**src/rtl/piano_voice_mixer.sv**
```systemverilog
`default_nettype none
// ============================================================================
// piano_voice_mixer: one square-wave voice per held key, summed into a signed
// 32-bit PCM sample for both Audio_Controller channels.   Rev 1.0
// ============================================================================
module piano_voice_mixer #(
  parameter int                     NUM_KEYS     = 10,
  parameter logic signed [31:0]     AMPLITUDE    = 32'sd10000000,
  parameter logic [NUM_KEYS*17-1:0] HALF_PERIODS = {17'd37921, 17'd42566, 17'd47778, 17'd50619, 17'd56818,
                                                    17'd63776, 17'd71586, 17'd75843, 17'd85131, 17'd95556}
) (
  input  logic                clock,
  input  logic                resetn,
  input  logic [NUM_KEYS-1:0] keys_in,
  input  logic                audio_out_allowed,
  output logic signed [31:0]  sound,
  output logic                write_audio_out,
  output logic [3:0]          active_count
);

  logic [NUM_KEYS-1:0] keys_q;
  logic signed [31:0]  voice_v [NUM_KEYS];
  logic signed [35:0]  mix_d;
  logic [3:0]          count_d;
  logic                valid_q;
  logic                mix_unused_w;

  always_ff @(posedge clock) begin
    if (!resetn) begin
      keys_q <= '0;
    end else begin
      keys_q <= keys_in;
    end
  end

  for (genvar gi = 0; gi < NUM_KEYS; gi++) begin : g_voice
    localparam logic [16:0] c_half = HALF_PERIODS[gi*17 +: 17];
    // Half-periods of 0 or 1 collapse to a terminal count of 0: toggle every edge.
    localparam logic [16:0] c_term = (c_half > 17'd1) ? (c_half - 17'd1) : 17'd0;

    logic [16:0] cnt_q;
    logic        phase_q;

    always_ff @(posedge clock) begin
      if (!resetn) begin
        cnt_q   <= '0;
        phase_q <= 1'b0;
      end else if (!keys_q[gi]) begin
        cnt_q   <= '0;
        phase_q <= 1'b0;
      end else if (cnt_q == c_term) begin
        cnt_q   <= '0;
        phase_q <= ~phase_q;
      end else begin
        cnt_q   <= cnt_q + 17'd1;
      end
    end

    assign voice_v[gi] = !keys_q[gi] ? 32'sd0 : (phase_q ? AMPLITUDE : -AMPLITUDE);
  end

  always_comb begin
    mix_d   = '0;
    count_d = '0;
    for (int i = 0; i < NUM_KEYS; i++) begin
      mix_d   = mix_d + {{4{voice_v[i][31]}}, voice_v[i]};
      count_d = count_d + {3'b000, keys_q[i]};
    end
  end

  // Guard bits exist only to keep the sum exact; the voice set never exceeds 31 bits.
  assign mix_unused_w = ^mix_d[35:32];

  always_ff @(posedge clock) begin
    if (!resetn) begin
      sound        <= '0;
      active_count <= '0;
      valid_q      <= 1'b0;
    end else begin
      sound        <= mix_d[31:0];
      active_count <= count_d;
      valid_q      <= 1'b1;
    end
  end

  assign write_audio_out = valid_q & audio_out_allowed;

endmodule
`default_nettype wire

```
**config.mk**
```make
export PLATFORM = asap7
export DESIGN_NAME = piano_voice_mixer
export DESIGN_NICKNAME = d
export VERILOG_FILES = /design/src/rtl/piano_voice_mixer.sv
export SDC_FILE = /design/constraint.sdc
export NUM_CORES = 1
export LEC_CHECK = 0
export BUFFER_PORTS_ARGS = -buffer_cell BUFx2_ASAP7_75t_R
export CORE_UTILIZATION = 25
export CORNER = BC
export CTS_CLUSTER_SIZE = 28
export DETAILED_ROUTE_END_ITERATION = 10
export PLACE_DENSITY_LB_ADDON = 0.15
export SYNTH_ARGS = -nofsm -noshare
export SYNTH_HDL_FRONTEND = slang
export SYNTH_SLANG_ARGS = --single-unit
export TNS_END_PERCENT = 10
```
**constraint.sdc**
```tcl
# times in ps, capacitances in fF
create_clock -name clock -period 1170 [get_ports clock]
set_input_delay 58.5 -clock clock [delete_from_list [all_inputs] [get_ports clock]]
set_output_delay 58.5 -clock clock [all_outputs]
set_load 5 [all_outputs]
```
After elaboration in Yosys (flattened, before gate mapping). Cells that the tools add are included.

Register bits after elaboration: 227. Output and inout bits: 37. Word-level logic and storage cells: 125.

$add $sub $neg: 28. Equal/unequal tests: 10. Muxes and demuxes: 21. Bitwise logic cells: 22. Reductions and logical operators: 20.

Operators with widths (count): 32-bit 2-to-1 mux (20); 32-bit adder (9); 17-bit by 1-bit adder with 17-bit output (second input constant) (10); 17-bit by 16-bit == test with 1-bit output (second input constant) (6); 17-bit == test (second input constant) (4); 3-bit OR reduction (10); 4-bit by 1-bit adder with 4-bit output (6); 1-bit NOT (21); 2-bit AND reduction (10); 3-bit by 1-bit adder with 4-bit output (1); 2-bit by 1-bit adder with 3-bit output (1); 1-bit by 1-bit adder with 2-bit output (1); 1-bit bitwise AND (1); 1-bit 2-to-1 mux (1).

Depth between registers and ports, before layout. Gate-level depths: netlist (run 1).

Depth after elaboration: 11. Gate-level depth with buffers: 23. Depth with buffers taken out: 21.

Least setup slack after synthesis (run 1). Ideal clock, no wire load.

Kind: reg2reg. Start: register keys_q[8]. End: register sound[24]. Library setup time: 15.0 ps. Arrival time: 666.0 ps. Slack: 489.0 ps. Cell stages (with the launch flop): 19. Buffers on the path: 0. Period minus slack after synthesis: 681.0 ps. Cells stage by stage: DFFHQNx1 > INVx1 > AND2x2 > INVx1 > FAx1 > INVx1 > FAx1 > INVx1 > FAx1 > INVx1 > FAx1 > FAx1 > AND2x2 > AOI21x1 > AND5x1 > OR3x1 > AO211x2 > XOR2x2 > AND2x2.

Cells in the longest elaborated chain, start to end: 3.

RTL lines: from (decl) (line 21) `logic [NUM_KEYS-1:0] keys_q;`; from (signal assigned) (line 32) `keys_q <= keys_in;`; 32-bit 2-to-1 mux (line 59) `assign voice_v[gi] = !keys_q[gi] ? 32'sd0 : (phase_q ? AMPLITUDE : -AMPLITUDE);`; 32-bit adder (2 in a row) (line 66) `mix_d = mix_d + {{4{voice_v[i][31]}}, voice_v[i]};`; to (signal assigned) (line 80) `sound <= mix_d[31:0];`; to (decl) (line 16) `output logic signed [31:0] sound,`.

No other way between the ends. A chain may end at the register's enable or synchronous reset.

Worst setup path in the final report (run 1).
Start: register keys_q[4]. End: register sound[27].

Cells in the longest elaborated chain, start to end: 7.

RTL lines (line): 32-bit 2-to-1 mux (59); 32-bit adder (6 in a row) (66).

No other way between the ends.

==> impl_metrics.yaml, run 1 <==
setup_path:
  startpoint: "keys_q[4]"
  r2r_start: "keys_q[4]"
  startpoint_type: "register"
  crit_required_ps: 1230
  path_max_fanout: 11
  crit_path_end_kind: "register"
  worstPathArrival_ps: 921
  setup.worst_path.class: "reg -> reg"
  r2r-end: "sound[27]"
  rrSetupSlack_ps: 309
  reg2reg_depth: 18
  crit_end: "sound[27]"
routing:
  firstDrtPassIters: 4
  vias: 10600
  ant_nets: 0
  post_drt_wl_per_cell_um: 1.88
  drc_errors: 0
  vias_per_cell: 6.56
  drt_first_iter_violations: 237
  routed_wl_um: 3020
sta:
  slew_headroom_pct: 25.8
  drv_slew: 0
  min_period_ps: 861
  hold_violations: 0
  worst_slack_ps: 309
  setup_violations: 0
  finClkSkew_ps: 5.88
  period_share_pct: 73.6
  tightest_slew_ps: 237
  finalSetupTns_ps: 0
  fmax_mhz: 1160
  rsz0062_at_grt: "no"
die:
  start_util_pct: 25.2
  die_x_um: 28.3
  io-pin-count: 50
  coreArea_um2: 687
  die-height_um: 28.3
  dieArea_um2: 802
  rows: 97
layout:
  layout_commonest_cell: "DFFHQNx1"
  antenna_cells: 0
  fillerInstances: 3019
  mostFrequentLayoutCells: "214 x DFFHQNx1, 167 x AND3x1, 144 x NAND2x1, 129 x INVx1, 106 x OR3x1"
  drive_gt1_share_pct: 28.8
  syn_to_final_growth_pct: 7.44
  fin_nets: 1407
  fin_util_pct: 27.1
yosys:
  synth_area_leaders: "DFFHQNx1 36%, AND3x1 8.4%, NAND2x1 7.3%, XNOR2x2 5.6%, OR3x1 5.4%"
  ys_seq_elements: 214
  synth_warnings: 1
  synthFlopType: "DFFHQNx1"
  synthArstFlopShare_pct: 0
  yosysTopAreaCellShare_pct: 36.0
  synth.distinct_cells: 41
  synth_area_um2: 173
  synth_area_per_cell_um2: 0.130
  yosysSeqAreaShare_pct: 36.0
  syn_inst: 1335
  yosys.area.top_type: "DFFHQNx1"
placed_design:
  gp_congestion: 0.542
  portBuffers: 42
  dpl_worst_slack_ps: 298
  dp_hpwl_um: 2290
clock_network:
  cts_hold_buf: 0
  insertion_delay_ps: 66
  cts_resized: 0
  h-tree-depth: 1
  postCtsSetupBuffers: 0
  cts_tree: "done"
  cts_buffer_depth: 3
  root_buffer: "BUFx8"
  cts_buffers: 14
  cts.sinks: 214
  clk_pin_slew_ps: 15
power:
  p_per_area_nw_per_um2: 5360
  peakVddDrop_mv: 2.20
  p_leak_nw: 121
grt:
  overflow: 0
  grt_pass1_vias: 10000
  grt_util_all_layers_pct: 4.55
  grt_pass1_wl_um: 4930
  grt_max_degree: 51
hold_path:
  hold_class: "in -> reg"
  min_from: "keys_in[1]"
outcome:
  status: "completed"
flow_run:
  maxCapViolCount: 0
==> area by class of cell <==
cell class | count | area, µm² | area share [%]
Multi-Input combinational cell | 947 | 102 | 54.7
Sequential cell | 214 | 62.4 | 33.5
Tap cell | 243 | 7.09 | 3.81
Inverter | 132 | 5.85 | 3.14
Clock buffer | 18 | 4.71 | 2.53
Timing Repair Buffer | 42 | 3.06 | 1.65
Clock inverter | 6 | 0.846 | 0.454
Tie cell | 7 | 0.306 | 0.165
==> synth_stat cells (2+ instances only) <==
cell,number
AND2x2,73
AND3x1,167
AND4x1,41
AND5x1,8
AO211x2,2
AO21x1,17
AO221x1,2
AO32x1,3
AOI21x1,7
AOI221x1,3
BUFx2,39
DFFHQNx1,214
FAx1,36
INVx1,129
INVx2,2
MAJx2,33
NAND2x1,144
NOR2x1,26
NOR3x1,2
OA211x2,9
OA21x2,30
OA22x2,3
OA31x2,4
OAI21x1,31
OR2x2,64
OR3x1,106
OR4x1,16
OR5x1,3
XNOR2x1,8
XNOR2x2,61
XOR2x2,42
==> routing by layer <==
layer | vias to the layer above | track usage [%] | part of all wire, % | wire, µm
M2 | 5835 | 11.5 | 46 | 1400
M3 | 281 | 8.77 | 47 | 1410
M4 | 41 | 1.03 | 4.7 | 143
M7 | - | 0 | 0 | 0
M1 | 4404 | - | - | -
M6 | 0 | 0 | 0 | 0
M5 | 0 | 0.843 | 2.1 | 64
==> report_power, final <==
| group | internal (mW) | switching, mW |
|---|---|---|
| registers | 0.300 | 0.00568 |
| logic | 0.232 | 0.235 |
| clock network | 0.117 | 0.108 |
| total | 0.649 | 0.349 |
==> how the worst min path moves through the flow <==
stage                                 endpoint  cells past startpoint
after floorplan            g_voice[5].cnt_q[6]                      2
after global placement     g_voice[4].cnt_q[2]                      2
after detailed placement  g_voice[4].cnt_q[15]                      2
after CTS                            keys_q[1]                      2
after global routing                 keys_q[1]                      2
final                                keys_q[1]                      2
==> stage by stage <==
stage                     instances  power, mW  area (µm²)  hold WS, ps
after floorplan                1341      0.742         173         44.2
after global placement         1585      0.786         181         45.6
after detailed placement       1585      0.785         181         45.8
after CTS                      1609       1.01         186       0.0646
after global routing           1609       1.03         186         1.45
final                          1609      0.998         186         3.48
==> logic make-up (layout without fill, tap and decap cells) <==
group                    count (synthesis)  after routing  synth area share (%)
other                                    1              7                0.0253
flip-flops                             214            214                  36.0
adder cells (fa/ha/maj)                 69             69                  6.74
AO/OA/AOI/OAI                          114            114                  7.84
AND/OR/NAND/NOR                        652            652                  33.8
buffers and inverters                  173            198                  5.15
XOR/XNOR                               112            112                  10.4
==> worst max-delay path, cell delays in order (launching register included) <==
cell and delay [ps]:
DFFHQNx1 47, INVx1 24, NAND2x1 19, FAx1 156, INVx1 64, FAx1 99
FAx1 61, XNOR2x2 29, XNOR2x2 27, FAx1 120, INVx1 21, OR3x1 25
OA21x2 13, OA211x2 27, AO21x1 33, OA21x2 21, AO32x2 30, XOR2x1 20
AND2x4 14
==> flip-flops by register name, indices dropped and copies added, names as in the netlist <==
name             cells
active_count         3
g_voice.cnt_q      170
g_voice.phase_q     10
keys_q              10
sound               20
valid_q              1
Power figures use the tool's default switching activity.
==> inputs of run 2 (changes only) <==
==> constraint.sdc (replaced) <==
# times in ps, capacitances in fF
create_clock -name clock -period 830 [get_ports clock]
set_input_delay 41.5 -clock clock [delete_from_list [all_inputs] [get_ports clock]]
set_output_delay 41.5 -clock clock [all_outputs]
set_load 5 [all_outputs]
==> run 2 against run 1 <==
Against the previous run: global-route usage up 0.077 points; clock-buffer cell count grew 3; via count is 0.12% lower; cell count grew 1.3%; clock skew grew 0.86 ps; critical endpoint is now sound[24]; maximum frequency increased by 14%; non-clock buffer count increased by 21; largest cell class unchanged.
==> impl_metrics.yaml, run 2 (synthesis results as in run 1) <==
setup_path:
  rrSetupSlack_ps: 72
  startpoint_type: "register"
  setup.worst_path.class: "reg -> reg"
  r2r_start: "keys_q[8]"
  reg2reg_depth: 18
  r2r-end: "sound[24]"
  worstPathArrival_ps: 811
  path_max_fanout: 9
  crit_path_end_kind: "register"
  crit_required_ps: 884
routing:
  routed_wl_um: 3060
  ant_nets: 0
  drc_errors: 0
  firstDrtPassIters: 3
  vias_per_cell: 6.47
  post_drt_wl_per_cell_um: 1.88
  drt_first_iter_violations: 252
  vias: 10500
clock_network:
  h-tree-depth: 1
  cts_buffers: 14
  cts_resized: 0
  insertion_delay_ps: 66
  cts_tree: "done"
  postCtsSetupBuffers: 0
  cts.sinks: 214
  clk_pin_slew_ps: 14
  cts_buffer_depth: 3
  root_buffer: "BUFx8"
die:
  die-height_um: 28.3
  io-pin-count: 50
  start_util_pct: 25.2
  die_x_um: 28.3
  dieArea_um2: 802
  rows: 97
  coreArea_um2: 687
layout:
  reg.largest.list: "g_voice.cnt_q (170), sound (20)"
  layout_commonest_cell: "DFFHQNx1"
  drive_gt1_share_pct: 29.9
  layout.cells.non_filler: 1630
  largest_reg_flops: 170
  syn_to_final_growth_pct: 8.75
  fin_nets: 1428
  antenna_cells: 0
  top_register: "g_voice.cnt_q"
  mostFrequentLayoutCells: "214 x DFFHQNx1, 167 x AND3x1, 144 x NAND2x1, 129 x INVx1, 106 x OR3x1"
sta:
  period_share_pct: 91.3
  slew_headroom_pct: 51.1
  min_period_ps: 758
  hold_violations: 0
  worst_slack_ps: 72.5
  hold-worst-slack_ps: 4.91
  setup_violations: 0
  finalSetupTns_ps: 0
  tightest_slew_ps: 156
  drv_slew: 0
  fmax_mhz: 1320
  rsz0062_at_grt: "no"
  finClkSkew_ps: 6.74
grt:
  grt_pass1_vias: 10100
  overflow: 0
  grt_max_degree: 51
  grt_pass1_wl_um: 4960
  grt_util_all_layers_pct: 4.63
placed_design:
  gp_congestion: 0.548
  dp_cells: 1587
  portBuffers: 42
  dp_hpwl_um: 2330
  dpl_worst_slack_ps: 68.9
power:
  peakVddDrop_mv: 2.83
  p_leak_nw: 123
  p_clk_share_pct: 24.2
  p_switching_uw: 492
  p_seq_share_pct: 29.9
  power_frac_comb_pct: 45.9
  swShare_pct: 34.2
  cellInternalPower_uw: 948
  p_per_area_nw_per_um2: 7640
outcome:
  status: "completed"
flow_run:
  maxCapViolCount: 0
hold_path:
  hold_class: "in -> reg"
  min_path_cells: 3
  whs_endpoint: "keys_q[8]"
  min_from: "keys_in[8]"
[run 2: layout make-up]
class                   instances  area [µm²]
flip-flops and latches        214        62.4
fillers                      3070         499
well taps                     243        7.09
clock inverters                 3       0.554
clock buffers                  21        5.70
repair buffers                 63        4.62
inverters                     132        5.85
multi-input cells             947         102
tie cells                       7       0.306
[run 2: per-stage QoR]
step | total power, mW | cell area (µm²) | utilization (%)
global placement | 1.11 | 181 | 26.3
finish | 1.44 | 188 | 27.4
global route | 1.49 | 188 | 27.4
detailed placement | 1.11 | 181 | 26.3
floorplan | 1.05 | 173 | -
CTS | 1.45 | 188 | 27.4
[run 2: worst max-delay path by stage]
| stage | start | to | slack [ps] | cells after the start |
|---|---|---|---|---|
| after floorplan | keys_q[8] | sound[24] | 149 | 18 |
| after global placement | keys_q[8] | sound[24] | 79 | 18 |
| after detailed placement | keys_q[8] | sound[24] | 69 | 18 |
| after CTS | keys_q[8] | sound[24] | 70 | 18 |
| after global routing | keys_q[8] | sound[24] | 32 | 18 |
| final | keys_q[8] | sound[24] | 72 | 18 |
[run 2: layer usage]
layer | global-route usage, % | vias up | wire length [µm]
M7 | 0 | - | 0
M6 | 0 | 0 | 0
M5 | 0.868 | 0 | 69
M4 | 0.957 | 48 | 122
M3 | 9.10 | 200 | 1440
M2 | 11.6 | 5856 | 1420
M1 | - | 4444 | -
[run 2: repair_timing]
action,CTS,global route
hold endpoints to repair,10,0
endpoints found under the setup margin,0,0
hold buffers,19,0
[run 2: critical path, cell delays in order, from the launching register on]
cell,delay [ps]
DFFHQNx1,55
INVx1,19
AND2x2,27
INVx1,24
FAx1,88
INVx1,23
FAx1,90
INVx1,23
FAx1,40
INVx1,14
FAx1,80
FAx1,99
AND2x2,37
AOI21x1,15
AND5x1,31
OR3x1,17
AO211x2,22
XOR2x2,23
AND2x2,14
[run 2: power groups by stage]
stage | logic [mW] | clock network [mW] | registers [mW]
after floorplan | 0.603 | 0 | 0.443
after global placement | 0.664 | 0 | 0.444
after detailed placement | 0.664 | 0 | 0.444
after CTS | 0.666 | 0.357 | 0.431
after global routing | 0.693 | 0.369 | 0.431
final | 0.661 | 0.348 | 0.431
==> inputs of run 3 (changes only) <==
--- a/config.mk
+++ b/config.mk
@@ -6,6 +6,7 @@
 export NUM_CORES = 1
 export LEC_CHECK = 0
 export BUFFER_PORTS_ARGS = -buffer_cell BUFx2_ASAP7_75t_R
+export CORE_ASPECT_RATIO = 0.5
 export CORE_UTILIZATION = 25
 export CORNER = BC
 export CTS_CLUSTER_SIZE = 28
==> run 3 against run 2 <==
Against the previous run: maximum frequency decreased by 0.46%; non-clock buffer count increased by 1; first-iteration DRC count increased by 3.2%; power decreased by 2.3%; clock skew decreased by 1.4 ps; critical endpoint unchanged.
==> impl_metrics.yaml, run 3 (synthesis results as in run 1) <==
outcome:
  status: "completed"
setup_path:
  crit_required_ps: 884
  path_max_fanout: 9
  rrSetupSlack_ps: 69
  startpoint_type: "register"
  crit_path_end_kind: "register"
  worstPathArrival_ps: 815
  startpoint: "keys_q[8]"
  setup.worst_path.class: "reg -> reg"
  cp_slowest_cell: "FAx1"
  max_stage_delay_ps: 101
  r2r_start: "keys_q[8]"
  path_cells: "INVx1, AND2x2, INVx1, FAx1, INVx1, FAx1, INVx1, FAx1, INVx1, FAx1, FAx1, AND2x2, AOI21x1, AND5x1, OR3x1, AO211x2, XOR2x2, AND2x2"
sta:
  finClkSkew_ps: 5.35
  finalSetupTns_ps: 0
  min_period_ps: 761
  setup_violations: 0
  drv_slew: 0
  rsz0062_at_grt: "no"
  period_share_pct: 91.7
  slew_headroom_pct: 51.6
  worst_slack_ps: 69.0
  fmax_mhz: 1310
  hold_violations: 0
  tightest_slew_ps: 155
power:
  swShare_pct: 34.7
  p_leak_nw: 122
  p_per_area_nw_per_um2: 7590
  peakVddDrop_mv: 2.08
  p_seq_share_pct: 30.6
  cellInternalPower_uw: 919
  p_switching_uw: 489
  fin_total_pwr_mw: 1.41
  p_clk_share_pct: 22.2
  power_frac_comb_pct: 47.2
hold_path:
  min_from: "keys_in[5]"
  hold_class: "in -> reg"
grt:
  grt_pass1_vias: 10500
  grt.m3_usage_pct: 9.34
  grt_pass1_wl_um: 5130
  use_m2_pct: 11.6
  grt_util_all_layers_pct: 4.70
  overflow: 0
  grt_max_degree: 51
  m4_usage_pct: 1.03
  gr-max-usage-layer: "M2"
die:
  die_x_um: 39.2
  die-height_um: 20.6
  io-pin-count: 50
  coreArea_um2: 682
  rows: 68
  start_util_pct: 25.4
  dieArea_um2: 808
layout:
  fin_util_pct: 27.2
  mostFrequentLayoutCells: "214 x DFFHQNx1, 167 x AND3x1, 144 x NAND2x1, 129 x INVx1, 106 x OR3x1"
  fillerInstances: 3003
  syn_to_final_growth_pct: 6.99
  largest_reg_flops: 170
  reg.largest.list: "g_voice.cnt_q (170), sound (20)"
  antenna_cells: 0
  top_register: "g_voice.cnt_q"
  drive_gt1_share_pct: 29.8
  fin_nets: 1428
  layout_commonest_cell: "DFFHQNx1"
  layout.cells.non_filler: 1556
clock_network:
  h-tree-depth: 1
  clk_pin_slew_ps: 17
  postCtsSetupBuffers: 0
  cts.sinks: 214
  root_buffer: "BUFx8"
  insertion_delay_ps: 64
  cts_buffer_depth: 3
  cts_buffers: 13
  cts_tree: "done"
placed_design:
  portBuffers: 42
  gp_congestion: 0.534
  dp_hpwl_um: 2440
  dpl_worst_slack_ps: 62.7
  dp_cells: 1515
routing:
  vias: 10900
  drc_errors: 0
  vias_per_cell: 7.00
  post_drt_wl_per_cell_um: 2.03
  firstDrtPassIters: 3
  ant_nets: 0
  drt_first_iter_violations: 260
  routed_wl_um: 3160
flow_run:
  maxCapViolCount: 0
run 3: final timing paths:
check                   endpoint  depth (start not counted)
min reg2reg  g_voice[4].cnt_q[2]                          2
max reg2reg            sound[24]                         18
min                    keys_q[5]                          4
max                    sound[24]                         18
run 3: through the flow:
stage / instance area, µm² / hold slack (ps)
5_1_grt: 185 / 9.02
6_report: 185 / 12.2
3_3_place_gp: 179 / 45.2
2_1_floorplan: 173 / 32.3
4_1_cts: 185 / 8.37
3_5_place_dp: 179 / 45.4
run 3: per-layer routing:
layer	vias up	wire [µm]	share of wire (%)
M1	4444	-	-
M2	6119	1420	45
M3	258	1530	48
M4	69	131	4.1
M5	0	76	2.4
M6	0	0	0
M7	-	0	0
run 3: final cells by class:
class	count	area [µm²]	share of cell area [%]
inverters	132	5.85	3.16
repair buffers	64	4.69	2.53
clock inverters	3	0.365	0.197
tie cells	7	0.306	0.165
multi-input cells	947	102	54.9
well taps	171	4.99	2.69
flip-flops and latches	214	62.4	33.7
clock buffers	18	4.87	2.63
run 3: what timing repair did:
item | in CTS | in global routing
hold buffers | 20 | 0
gates resized for setup | 0 | 0
endpoints found under the hold margin | 10 | 0
run 3: power groups by stage:
stage	sequential, mW	combinational, mW	clock [mW]
detailed placement	0.444	0.667	0
global route	0.431	0.696	0.332
CTS	0.431	0.670	0.321
finish	0.431	0.664	0.312
floorplan	0.443	0.603	0
global placement	0.444	0.665	0
run 3: worst max-delay path, delay by kind of cell, from the launching register on:
| family | cells | cell delay, ps |
|---|---|---|
| AND/OR/NAND/NOR | 5 | 128 |
| buffers and inverters | 5 | 104 |
| XOR/XNOR | 1 | 24 |
| flip-flops | 1 | 56 |
| AO/OA/AOI/OAI | 2 | 37 |
| adder cells (fa/ha/maj) | 5 | 398 |
